$ cat src/rtl/alu_arbiter.sv
// Round-robin arbiter sharing one combinational ALU between two requesters.
// Port 0 is the execute stage and port 1 is the address/auxiliary unit.
// Each port has a one-entry response buffer that captures the ALU result and
// Z/N/V flags on the edge that ends its grant cycle.
module alu_arbiter #(
   parameter int               WIDTH    = 32,
   parameter int               FOP_W    = 4,
   parameter logic [FOP_W-1:0] IDLE_FOP = FOP_W'(15)
) (
   input  logic             clk,
   input  logic             rst,

   input  logic             req0_valid,
   output logic             req0_ready,
   input  logic [WIDTH-1:0] req0_rda,
   input  logic [WIDTH-1:0] req0_rdb,
   input  logic [FOP_W-1:0] req0_fop,
   output logic             rsp0_valid,
   input  logic             rsp0_ready,
   output logic [WIDTH-1:0] rsp0_result,
   output logic             rsp0_z,
   output logic             rsp0_n,
   output logic             rsp0_v,

   input  logic             req1_valid,
   output logic             req1_ready,
   input  logic [WIDTH-1:0] req1_rda,
   input  logic [WIDTH-1:0] req1_rdb,
   input  logic [FOP_W-1:0] req1_fop,
   output logic             rsp1_valid,
   input  logic             rsp1_ready,
   output logic [WIDTH-1:0] rsp1_result,
   output logic             rsp1_z,
   output logic             rsp1_n,
   output logic             rsp1_v,

   output logic [WIDTH-1:0] alu_rda,
   output logic [WIDTH-1:0] alu_rdb,
   output logic [FOP_W-1:0] alu_fop,
   input  logic [WIDTH-1:0] alu_result,
   input  logic             alu_z,
   input  logic             alu_n,
   input  logic             alu_v
);

   // last_grant_q = 1 means port 1 was granted most recently, so port 0 wins a tie.
   logic             last_grant_q, last_grant_d;

   logic             rsp0_valid_q, rsp0_valid_d;
   logic [WIDTH-1:0] rsp0_result_q, rsp0_result_d;
   logic             rsp0_z_q, rsp0_z_d;
   logic             rsp0_n_q, rsp0_n_d;
   logic             rsp0_v_q, rsp0_v_d;

   logic             rsp1_valid_q, rsp1_valid_d;
   logic [WIDTH-1:0] rsp1_result_q, rsp1_result_d;
   logic             rsp1_z_q, rsp1_z_d;
   logic             rsp1_n_q, rsp1_n_d;
   logic             rsp1_v_q, rsp1_v_d;

   logic             elig0, elig1;
   logic             grant0, grant1;

   // A port may be granted only if its buffer is empty or drains on this edge,
   // so a stalled response never blocks the other port.
   assign elig0 = req0_valid & (~rsp0_valid_q | rsp0_ready);
   assign elig1 = req1_valid & (~rsp1_valid_q | rsp1_ready);

   // Grants are suppressed during reset so readies read 0 while rst is high.
   assign grant0 = ~rst & elig0 & (~elig1 | last_grant_q);
   assign grant1 = ~rst & elig1 & (~elig0 | ~last_grant_q);

   assign req0_ready = grant0;
   assign req1_ready = grant1;

   assign rsp0_valid  = rsp0_valid_q;
   assign rsp0_result = rsp0_result_q;
   assign rsp0_z      = rsp0_z_q;
   assign rsp0_n      = rsp0_n_q;
   assign rsp0_v      = rsp0_v_q;

   assign rsp1_valid  = rsp1_valid_q;
   assign rsp1_result = rsp1_result_q;
   assign rsp1_z      = rsp1_z_q;
   assign rsp1_n      = rsp1_n_q;
   assign rsp1_v      = rsp1_v_q;

   // Drive the shared ALU from the granted port; park it on zeros and the idle opcode otherwise.
   always_comb begin
      alu_rda = '0;
      alu_rdb = '0;
      alu_fop = IDLE_FOP;
      if (grant0) begin
         alu_rda = req0_rda;
         alu_rdb = req0_rdb;
         alu_fop = req0_fop;
      end else if (grant1) begin
         alu_rda = req1_rda;
         alu_rdb = req1_rdb;
         alu_fop = req1_fop;
      end
   end

   // Next state: capture on grant takes priority over draining the buffer.
   always_comb begin
      last_grant_d  = last_grant_q;
      rsp0_valid_d  = rsp0_valid_q;
      rsp0_result_d = rsp0_result_q;
      rsp0_z_d      = rsp0_z_q;
      rsp0_n_d      = rsp0_n_q;
      rsp0_v_d      = rsp0_v_q;
      rsp1_valid_d  = rsp1_valid_q;
      rsp1_result_d = rsp1_result_q;
      rsp1_z_d      = rsp1_z_q;
      rsp1_n_d      = rsp1_n_q;
      rsp1_v_d      = rsp1_v_q;

      if (grant0) begin
         last_grant_d = 1'b0;
      end else if (grant1) begin
         last_grant_d = 1'b1;
      end

      if (grant0) begin
         rsp0_valid_d  = 1'b1;
         rsp0_result_d = alu_result;
         rsp0_z_d      = alu_z;
         rsp0_n_d      = alu_n;
         rsp0_v_d      = alu_v;
      end else if (rsp0_valid_q && rsp0_ready) begin
         rsp0_valid_d = 1'b0;
      end

      if (grant1) begin
         rsp1_valid_d  = 1'b1;
         rsp1_result_d = alu_result;
         rsp1_z_d      = alu_z;
         rsp1_n_d      = alu_n;
         rsp1_v_d      = alu_v;
      end else if (rsp1_valid_q && rsp1_ready) begin
         rsp1_valid_d = 1'b0;
      end
   end

   // State registers; reset empties both buffers and lets port 0 win the first tie.
   always_ff @(posedge clk) begin
      if (rst) begin
         last_grant_q  <= 1'b1;
         rsp0_valid_q  <= 1'b0;
         rsp0_result_q <= '0;
         rsp0_z_q      <= 1'b0;
         rsp0_n_q      <= 1'b0;
         rsp0_v_q      <= 1'b0;
         rsp1_valid_q  <= 1'b0;
         rsp1_result_q <= '0;
         rsp1_z_q      <= 1'b0;
         rsp1_n_q      <= 1'b0;
         rsp1_v_q      <= 1'b0;
      end else begin
         last_grant_q  <= last_grant_d;
         rsp0_valid_q  <= rsp0_valid_d;
         rsp0_result_q <= rsp0_result_d;
         rsp0_z_q      <= rsp0_z_d;
         rsp0_n_q      <= rsp0_n_d;
         rsp0_v_q      <= rsp0_v_d;
         rsp1_valid_q  <= rsp1_valid_d;
         rsp1_result_q <= rsp1_result_d;
         rsp1_z_q      <= rsp1_z_d;
         rsp1_n_q      <= rsp1_n_d;
         rsp1_v_q      <= rsp1_v_d;
      end
   end

endmodule

$ cat config.mk
export PLATFORM = ihp-sg13g2
export DESIGN_NAME = alu_arbiter
export DESIGN_NICKNAME = d
export VERILOG_FILES = /design/src/rtl/alu_arbiter.sv
export SDC_FILE = /design/constraint.sdc
export NUM_CORES = 1
export LEC_CHECK = 0
export BUFFER_PORTS_ARGS = -buffer_cell sg13g2_buf_1
export CORE_UTILIZATION = 40
export DETAILED_ROUTE_END_ITERATION = 16
export MAX_ROUTING_LAYER = Metal4
export PLACE_DENSITY_LB_ADDON = 0.08
export RECOVER_POWER = 50
export SYNTH_ARGS = -nofsm -noshare
export SYNTH_HDL_FRONTEND = slang
export SYNTH_SLANG_ARGS = --single-unit
$ cat constraint.sdc
create_clock -name clk -period 0.85 [get_ports clk]
set_input_delay 0.0425 -clock clk [delete_from_list [all_inputs] [get_ports clk]]
set_output_delay 0.0425 -clock clk [all_outputs]
set_load 0.1 [all_outputs]
Word-level counts from Yosys, hierarchy flattened

Cells that the tools add are included.

Mux-type cells: 12
Bitwise logic cells: 16
Reductions and logical operators: 5

Operators by type and width:

| kind               | count |
|---|---|
| 32-bit 2-to-1 mux  | 4 |
| 4-bit 2-to-1 mux   | 2 |
| 1-bit bitwise AND  | 6 |
| 1-bit 2-to-1 mux   | 6 |
| 1-bit NOT          | 6 |
| 2-bit nonzero test | 3 |
| 1-bit OR           | 4 |
| 1-bit logical AND  | 2 |

Bits in registers: 73
Input port bits: 177
Output and inout bits: 142

Longest topological paths before layout

Gate-level depths: netlist of run 1.

Depth in word-level cells: 8
Mapped depth: 7
Depth with buffers taken out: 4

Worst setup path before layout of run 1

No wires, ideal clock.

Kind: reg2out
Start point: reg rsp1_valid_q (netlist: rsp1_valid)
End point: out alu_rdb[1]
Data arrival time: 1.731 ns
Data required time: 0.808 ns
Setup slack: -0.924 ns
Stages on the path, launching flop included: 8
Path through: dfrbpq_1 nand2b_2 a221oi_1 buf_4 buf_16 buf_16 a22oi_1 nor2_1

Word-level cells in the longest chain between the ends: 7
Elaborated cells between the ends (all ways): 10
Those cells by class: mux (2); bitwise (8)

RTL lines:

| what                                                          | line   | source |
|---|---|---|
| from (decl)                                                   | 55     | `logic rsp1_valid_q, rsp1_valid_d;` |
| from (signal assigned)                                        | 166    | `rsp1_valid_q <= rsp1_valid_d;` |
| 1-bit NOT (*)                                                 | 67     | `assign elig1 = req1_valid & (~rsp1_valid_q \| rsp1_ready);` |
| 1-bit OR (*)                                                  | 67     |  |
| 1-bit bitwise AND (*)                                         | 67     |  |
| 1-bit bitwise AND / 1-bit NOT (equally long branches)         | 71, 70 |  |
| 1-bit bitwise AND / 1-bit OR (equally long branches)          | 71, 70 |  |
| 32-bit 2-to-1 mux / 1-bit bitwise AND (equally long branches) | 97, 70 |  |
| 32-bit 2-to-1 mux (*)                                         | 93     | `if (grant0) begin` |
| to (decl)                                                     | 38     | `output logic [WIDTH-1:0] alu_rdb,` |

Every way passes the cells marked *; elsewhere a longest branch is shown, timed or not.

Worst setup path in the final report of run 1

Start point: reg last_grant_q
End point: out alu_rda[16]

Word-level cells in the longest chain between the ends: 5
Elaborated cells between the ends (all ways): 7
Those cells by class: mux (2); bitwise (5)

RTL lines:

| what                   | line | source |
|---|---|---|
| from (decl)            | 47   | `logic last_grant_q, last_grant_d;` |
| from (signal assigned) | 160  | `last_grant_q <= last_grant_d;` |
| 1-bit NOT              | 71   | `assign grant1 = ~rst & elig1 & (~elig0 \| ~last_grant_q);` |
| 1-bit OR               | 71   |  |
| 1-bit bitwise AND      | 71   |  |
| 32-bit 2-to-1 mux      | 97   | `end else if (grant1) begin` |
| 32-bit 2-to-1 mux (*)  | 93   |  |
| to (decl)              | 37   | `output logic [WIDTH-1:0] alu_rda,` |

Marked as above.

==> results of run 1 <==
==> what timing repair did <==
action / 4_1_cts / 5_1_grt
pin swaps: 36 / 42
setup endpoints to repair: 141 / 145
hold endpoints to repair: 70 / 0
cloned: 0 / 0
hold buffers: 35 / 0
setup buffers: 26 / 24
gates resized for setup: 93 / 110
==> power by group through the flow <==
stage               Clock, mW  Sequential (mW)  Combinational [mW]
floorplan                   0             5.69                1.79
global placement            0             5.02                3.39
detailed placement          0             5.02                3.44
CTS                      4.19             4.99                3.87
global route             4.34             5.00                4.43
finish                   4.14             4.99                4.27
==> cell families after synthesis <==
logic type | count (synthesis) | share of synthesized area (%)
buf+inv | 54 | 13.3
compound gates | 144 | 18.5
simple gates | 220 | 22.3
other cells | 1 | 0.0929
flops | 73 | 45.8
==> worst max-delay path by stage <==
stage | startpoint | endpoint | slack (ns)
floorplan | rsp0_valid | alu_fop[0] | -0.58
finish | last_grant_q | alu_rda[16] | -0.60
CTS | rsp1_valid | alu_rda[24] | -0.60
global placement | rsp1_valid | alu_rdb[21] | -0.29
global route | rsp0_valid | alu_rda[14] | -0.69
detailed placement | rsp1_valid | rsp0_n | -0.46
==> routing by layer <==
metal | routed length (microns) | global-route usage (%)
Metal2 | 17000 | 32.7
Metal3 | 11100 | 16.1
Metal4 | 859 | 0.475
Metal5 | 0 | -
==> critical path: cells and delay by family (launching register included) <==
kind | cells | cell delay [ns]
buffers and inverters | 6 | 0.60
flip-flops | 1 | 0.18
AND/OR/NAND/NOR | 2 | 0.14
AO/OA/AOI/OAI | 2 | 0.21
==> metrics by stage <==
| stage | utilization, % | power (mW) | hold WS, ns | std cells |
|---|---|---|---|---|
| floorplan | - | 7.49 | 0.146 | 564 |
| global placement | 65.3 | 8.41 | 0.221 | 925 |
| detailed placement | 65.5 | 8.47 | 0.230 | 928 |
| CTS | 77.6 | 13.0 | 0.0228 | 1020 |
| global route | 82.7 | 13.8 | 0.0610 | 1033 |
| finish | 82.7 | 13.4 | 0.0541 | 1033 |
==> placed cells by master, fill, tap and decap left out, types with 40 or more instances in the layout <==
cell type / synthesis / layout
tiehi: 1 / 73
buf_1: 17 / 219
dfrbpq_1: 73 / 70
nor2_2: 0 / 65
buf_2: 5 / 93
nand2b_1: 70 / 70
nand2_2: 0 / 59
a22oi_1: 68 / 68
a21oi_1: 72 / 42
buf_16: 10 / 40
buf_8: 16 / 117
==> sequential cells by signal, summed over array words and instances (netlist names) <==
| signal | count |
|---|---|
| rsp1_z | 1 |
| rsp1_result | 32 |
| rsp1_valid | 1 |
| rsp1_n | 1 |
| rsp0_v | 1 |
| rsp0_valid | 1 |
| rsp1_v | 1 |
| rsp0_result | 32 |
| rsp0_z | 1 |
| last_grant_q | 1 |
| rsp0_n | 1 |
==> layout make-up <==
class | instances | share of cell area [%]
tie | 73 | 3.38
inverter | 5 | 0.208
clock buffer | 24 | 5.10
sequential | 73 | 22.8
timing repair buffer | 487 | 43.9
multi-input combinational | 364 | 24.3
clock inverter | 7 | 0.243
==> impl_metrics.ini, run 1 <==
[detailed_routing]
first_iter_violations = 332
viasPerCell = 5.25
first_pass_iters = 4
ant_nets = 0
via_count = 5419
wirelength_microns = 29000
drcViolationCount = 0
routedWlPerCell_microns = 28.1

[worst_setup_path]
worstRegToRegCells = 13
crit_type = flop to primary output
slowest_delay_ns = 0.18
cpMaxStageDelayCell = dfrbpq_2
r2r-start = last_grant_q
end_kind = primary output
critPathRequiredTime_ns = 0.81
r2r_end = rsp0_result[20]
rrSetupSlack_ns = -0.52
crit_arrival_ns = 1.41
path_max_fanout = 6
crit_chain = buf_2, nor2b_2, a221oi_1, buf_2, buf_8, buf_16, buf_8, a22oi_1, nor2_2, buf_8
crit_top_cell = buf_8
critPathLaunchType = flop

[yosys]
ys_types = 18
ys.flop_type = dfrbpq_1
yosysSeqAreaShare_pct = 45.8
synthCells = 492
syn-mean-instance-area_sq_um = 15.9
syn_area_sq_um = 7820
yosys-top-cells-area = dfrbpq_1 (46%), a22oi_1 (9.4%), a21oi_1 (8.4%)
yosysTopAreaCellShare_pct = 45.8
synth_warnings = 1
ys_top_cells_by_count = dfrbpq_1 (73), nor2_1 (73), a21oi_1 (72), nand2_1 (72), nand2b_1 (70)
ys_ff_latch = 73
synth.largest_area_cell = dfrbpq_1

[clock_network]
insertion_delay_ns = 0.30
clockRootBuffer = buf_8
clk_pin_slew_ns = 0.03
clock-sinks = 73
h-tree-depth = 4
numCtsBuffers = 17
tritoncts = done
cts_buffer_depth = 2

[min_path]
min_to = rsp1_valid
hold_depth = 4
holdCritStartpoint = req1_valid
hold_class = primary input to flop

[job]
drv_cap = 0

[die]
start_util_pct = 41.3
die_area_sq_um = 30600
io_pins = 319
core_sq_um = 18900
rows = 36
die_x_microns = 175
die_h_microns = 175
floorplan.tapcells = 0

[timing]
rsz0062_at_grt = true
setup_viol = 141
final_max_slew_viol_count = 0
finalCritPeriodShare_pct = 171
fmax_mhz = 690
hold_violations = 0
setup_ws_ns = -0.599
worst_slew_pin_slew_ns = 0.251
drv_fanout = 1
fin_setup_tns_ns = -66.26
max_slew_margin_pct = 90.0
skew_ns = 0.0124
min_period_ns = 1.45

[placed_design]
pre_cts_ws_ns = -0.461
portBuffers = 318
hpwl_microns = 22400
place.gp.congestion = 0.816
placed_cell_area_sq_um = 12400

[finish]
final_layout_size_suffix_gt1_share_pct = 40.6
seq_area_sq_um = 3580
multi_input_area_sq_um = 3810
finish.net_count = 1198
final_area_sq_um = 15700
syn_to_final_growth_pct = 101
insertedDiodeCount = 0
fillCellCount = 669

[power_and_ir_drop]
p_sw_mw = 3.77
p_seq_share_pct = 37.2
powerDensity_nw_per_um2 = 855
peakVddDrop_v = 0.0261
clkPwrFrac_pct = 30.9
internal-power_mw = 9.63
comb_power_share_pct = 31.9
p_leak_nw = 413
p_sw_share_pct = 28.1

[global_route]
grt_max_degree = 17
grt_usage_pct = 16.4
first_global_vias = 5383
grt_pass1_wl_microns = 40600
antenna_found_initial = 0
gr-total-overflow = 0

[status]
status = finished, violations left
failed_checks = max-fanout violations, negative setup slack
Note: power is estimated with default switching activity, not from simulation.
==> run 2: changes to the inputs <==
- CORE_UTILIZATION: 40 -> 41
- CTS_BUF_LIST: unset -> sg13g2_buf_8
==> run 2 against run 1 <==
  * The run still ends with max-fanout violations, negative setup slack unresolved
  * Cell area is 3.6% lower
  * Count of clock-buffer cells in the layout shrank 7
  * Die area down 2.0%
  * Flip-flop and latch count is the same
  * Critical path depth is 3 lower
  * Sequential share of layout area is 0.84 points higher
  * Clock power down 39%
  * Clock skew decreased by 0.0056 ns
  * Register-to-register slack improved by 0.11 ns
  * Combinational power about the same
  * Worst hold slack lost 0.037 ns
  * Critical endpoint is now alu_rda[11]
  * Largest power group unchanged
==> impl_metrics.ini, run 2 (synthesized netlist as in run 1, its figures left out) <==
[status]
status = finished, violations left
failed_checks = max-fanout violations, negative setup slack

[timing]
setup_ws_ns = -0.520
fmax_mhz = 730
final_max_slew_viol_count = 0
hold_slack_ns = 0.0167
worst_slew_pin_slew_ns = 0.235
setup_viol = 141
rsz0062_at_grt = true
skew_ns = 0.00684
max_slew_margin_pct = 90.6
hold_violations = 0
finalCritPeriodShare_pct = 161
min_period_ns = 1.37
drv_fanout = 1

[global_route]
antenna_found_initial = 0
first_global_vias = 5491
gr-total-overflow = 0
grt_max_degree = 17
grt_pass1_wl_microns = 41700
grt_usage_pct = 17.1

[detailed_routing]
wl_metal4_microns = 1060
wl_metal2_microns = 16100
wirelength_microns = 28300
first_pass_iters = 5
first_iter_violations = 199
dr.max_layer_used = Metal4
drcViolationCount = 0
viasPerCell = 5.27
routedWlPerCell_microns = 28.0
via_count = 5323
ant_nets = 0
metal3WireLength_microns = 11200

[finish]
syn_to_final_growth_pct = 93.3
most-common-layout-cells = buf_1 (208), buf_8 (127), buf_2 (90)
final_common_cell = buf_1
instances_no_fill = 1011
final_layout_size_suffix_gt1_share_pct = 39.6
insertedDiodeCount = 0
fillCellCount = 714
finish.net_count = 1175

[power_and_ir_drop]
powerDensity_nw_per_um2 = 777
p_leak_nw = 420
peakVddDrop_v = 0.0147

[worst_setup_path]
critPathRequiredTime_ns = 0.81
path_max_fanout = 4
rrSetupSlack_ns = -0.41
crit_chain = buf_1, a221oi_1, buf_2, buf_1, a22oi_1, nor2_2, buf_8
crit_top_cell = buf_1
crit_type = flop to primary output
cpMaxStageDelayCell = dfrbpq_2
end_kind = primary output
slowest_delay_ns = 0.19
crit_arrival_ns = 1.33
critPathLaunchType = flop

[min_path]
hold_class = primary input to flop

[die]
floorplan.tapcells = 0
die_h_microns = 173
core_sq_um = 18700
start_util_pct = 41.7
die_x_microns = 173
die_area_sq_um = 30000
rows = 36
io_pins = 319

[placed_design]
dpl.cell_count = 940
portBuffers = 318
place.gp.congestion = 0.817
pre_cts_ws_ns = -0.481
hpwl_microns = 22700

[clock_network]
insertion_delay_ns = 0.23
tritoncts = done
clock-sinks = 73
cts_buffer_depth = 2
clk_pin_slew_ns = 0.03
h-tree-depth = 4
numCtsBuffers = 17
clockRootBuffer = buf_8

[job]
drv_cap = 0
## run 2: cell types whose count changed in the layout (fill, tap and decap cells not counted), moves of 10 or more
cell | previous run | this run
a21oi_1 | 42 | 56
a21oi_2 | 30 | 16
dlygate4sd3_1 | 35 | 17
buf_8 | 117 | 127
buf_1 | 219 | 208
## run 2: layout make-up
class | count | area (sq um) | area share [%]
clock inverter | 15 | 81.6 | 0.540
timing repair buffer | 464 | 6750 | 44.7
tie | 73 | 530 | 3.51
inverter | 5 | 39.9 | 0.264
multi-input combinational | 364 | 3720 | 24.7
clock buffer | 17 | 401 | 2.65
sequential | 73 | 3580 | 23.7
## run 2: power by group
group | switching [mW] | internal (mW)
Combinational | 2.46 | 1.79
Clock | 1.00 | 1.51
Sequential | 0.0759 | 4.91
Total | 3.54 | 8.21
## run 2: per-stage QoR
step	util, %	area [sq um]	power (mW)	setup TNS [ns]
after global placement	66.6	12500	8.42	-27.73
after global routing	80.6	15100	12.1	-64.56
after detailed placement	66.7	12500	8.48	-39.50
final	80.6	15100	11.7	-52.43
after floorplan	-	8860	7.49	-52.45
after CTS	78.3	14700	11.6	-55.96
## run 2: per-layer routing
layer,track usage (%),vias up
Metal4,0.270,0
Metal1,-,2690
Metal3,17.4,145
Metal5,-,-
Metal2,33.5,2488
## run 2: worst max-delay path: cells and delay by family, from the launching register on
kind,cells,cell delay (ns)
flip-flops,1,0.19
AND/OR/NAND/NOR,1,0.11
AO/OA/AOI/OAI,2,0.30
buffers and inverters,4,0.51
## run 2: path summary, 6_finish.rpt
path                                       from              end  depth (start not counted)
worst max-delay path                 rsp1_valid      alu_rda[11]                          7
worst min-delay path             alu_result[31]  rsp0_result[31]                          3
worst max register to register     last_grant_q  rsp0_result[29]                         11
worst min register to register  rsp1_result[22]  rsp1_result[22]                          2
## run 2: what timing repair did
action / 4_1_cts / 5_1_grt
setup endpoints to repair: 141 / 141
setup buffers: 26 / 14
hold buffers: 16 / 1
pin swaps: 61 / 57
resized for setup: 127 / 65
hold endpoints to repair: 23 / 1
==> run 3: changes to the inputs <==
- CORE_UTILIZATION: 41 -> 45
- GPL_TIMING_DRIVEN: unset -> 0
- clock period: 0.85 -> 1.3 ns (I/O delays scaled with it)
==> run 3 against run 2 <==
  * The flow still finishes with violations (max-fanout violations, negative setup slack)
  * Power decreased by 35%
  * Flip-flop and latch count did not move
  * Count of clock-buffer cells in the layout stayed put
  * Combinational power down 37%
  * Critical path type unchanged
  * Core utilization grew 3.2 points
  * Cell count shrank 1.6%
  * Sequential power shrank 35%
  * Largest power group unchanged
==> impl_metrics.ini, run 3 (synthesized netlist as in run 1, its figures left out) <==
[status]
status = finished, violations left
failed_checks = max-fanout violations, negative setup slack

[global_route]
grt_max_degree = 17
antenna_found_initial = 0
first_global_vias = 5775
gr-total-overflow = 0
grt_pass1_wl_microns = 46100
grt_usage_pct = 20.9

[placed_design]
placed_cell_area_sq_um = 11200
place.gp.congestion = 0.860
portBuffers = 317
dpl.cell_count = 927
hpwl_microns = 22000

[detailed_routing]
drcViolationCount = 0
first_pass_iters = 5
routedWlPerCell_microns = 32.9
ant_nets = 0
first_iter_violations = 465
viasPerCell = 5.84
metal3WireLength_microns = 14000
wl_metal2_microns = 15900
wl_metal4_microns = 2790
via_count = 5809
wirelength_microns = 32700

[timing]
min_period_ns = 1.53
fmax_mhz = 652
setup_viol = 85
worst_slew_pin_slew_ns = 0.489
setup_ws_ns = -0.233
final_max_slew_viol_count = 0
skew_ns = 0.00503
max_slew_margin_pct = 80.5
rsz0062_at_grt = true
finalCritPeriodShare_pct = 118
hold_violations = 0
drv_fanout = 1

[die]
start_util_pct = 46.2
die_area_sq_um = 27800
die_h_microns = 167
core_sq_um = 16900
rows = 34
floorplan.tapcells = 0
die_x_microns = 167
io_pins = 319

[worst_setup_path]
cp_num_buf_inv = 6
path_max_fanout = 8
r2r_end = rsp1_result[5]
crit_chain = nand2b_2, a221oi_1, buf_4, buf_16, buf_16, buf_8, buf_16, a22oi_1, nor2_2, buf_8
cpMaxStageDelayCell = dfrbpq_2
slowest_delay_ns = 0.20
r2r-start = last_grant_q
rrSetupSlack_ns = -0.04
critPathLaunchType = flop
worstRegToRegCells = 11
cp_top_family = buffers and inverters
crit_arrival_ns = 1.47
end_kind = primary output
crit_type = flop to primary output
crit_top_cell = buf_16
critPathRequiredTime_ns = 1.24
cp.depth = 10

[power_and_ir_drop]
powerDensity_nw_per_um2 = 535
p_leak_nw = 350
total_power_mw = 7.57
peakVddDrop_v = 0.0161

[finish]
most-common-layout-cells = buf_1 (307), buf_8 (108), tiehi (73)
final_area_sq_um = 14200
insertedDiodeCount = 0
instances_no_fill = 995
final_layout_size_suffix_gt1_share_pct = 23.4
fillCellCount = 560
finish.net_count = 1160
syn_to_final_growth_pct = 81.1
final_common_cell = buf_1

[clock_network]
clk_pin_slew_ns = 0.03
numCtsBuffers = 17
h-tree-depth = 4
tritoncts = done
ctsHoldBuffers = 0
cts_buffer_depth = 2
clockRootBuffer = buf_8
clock-sinks = 73
insertion_delay_ns = 0.23

[min_path]
holdCritStartpoint = alu_result[11]
hold_depth = 3
hold_class = primary input to flop
min_to = rsp0_result[11]

[job]
drv_cap = 0
## run 3: cell count changes in the layout (fill, tap and decap cells not counted), sizes merged
| cell | change |
|---|---|
| dlygate4sd3 | -17 |
| inv | -1 |
| buf | +2 |
## run 3: power breakdown
group          total (mW)  internal, mW  switching [mW]
logic                2.68          1.05            1.63
registers            3.25          3.21          0.0464
clock network        1.64         0.983           0.659
## run 3: how the worst max path moves through the flow
stage | endpoint | startpoint
global placement | alu_rdb[11] | rsp1_ready
CTS | alu_rdb[11] | last_grant_q
finish | alu_rda[30] | rsp1_valid
detailed placement | alu_rdb[11] | rsp1_valid
floorplan | alu_fop[0] | rsp0_valid
global route | alu_rda[30] | rsp1_valid
## run 3: worst register-to-register path, stage by stage, from the launching register on
cell and delay, ns:
dfrbpq_2 0.19, and2_1 0.08, a221oi_1 0.15, buf_2 0.15, buf_1 0.11, buf_8 0.08
buf_1 0.06, buf_1 0.06, buf_2 0.09, buf_8 0.09, nand2b_1 0.07, a21oi_1 0.08
## run 3: cell type report
| type | count | area (sq um) | area share [%] |
|---|---|---|---|
| timing repair buffer | 401 | 4940 | 34.9 |
| inverter | 5 | 27.2 | 0.192 |
| buffer | 48 | 1160 | 8.18 |
| clock inverter | 14 | 76.2 | 0.538 |
| clock buffer | 17 | 401 | 2.83 |
| tie | 73 | 530 | 3.74 |
| sequential | 73 | 3580 | 25.3 |
| multi-input combinational | 364 | 3440 | 24.3 |
## run 3: per-layer routing
layer	GRT usage, %	share of wire (%)	vias to the layer above
Metal5	-	0	-
Metal4	1.50	8.5	0
Metal3	22.3	43	382
Metal2	38.6	49	2769
Metal1	-	-	2658
## run 3: timing repair
| action | 4_1_cts | 5_1_grt |
|---|---|---|
| endpoints found under the setup margin | 107 | 120 |
| gates resized for setup | 315 | 23 |
| pin swaps | 54 | 44 |
| setup buffers | 24 | 17 |
## run 3: through the flow
| stage | setup slack [ns] | hold WS (ns) | setup TNS, ns | utilization (%) |
|---|---|---|---|---|
| after floorplan | -0.151 | 0.171 | -3.84 | - |
| after detailed placement | -0.848 | 0.248 | -60.62 | 66.4 |
| final | -0.233 | 0.0173 | -11.15 | 83.8 |
| after global routing | -0.314 | 0.00438 | -17.52 | 83.8 |
| after CTS | -0.170 | 0.00518 | -8.34 | 82.8 |
| after global placement | -0.0591 | 0.245 | -1.38 | 64.4 |
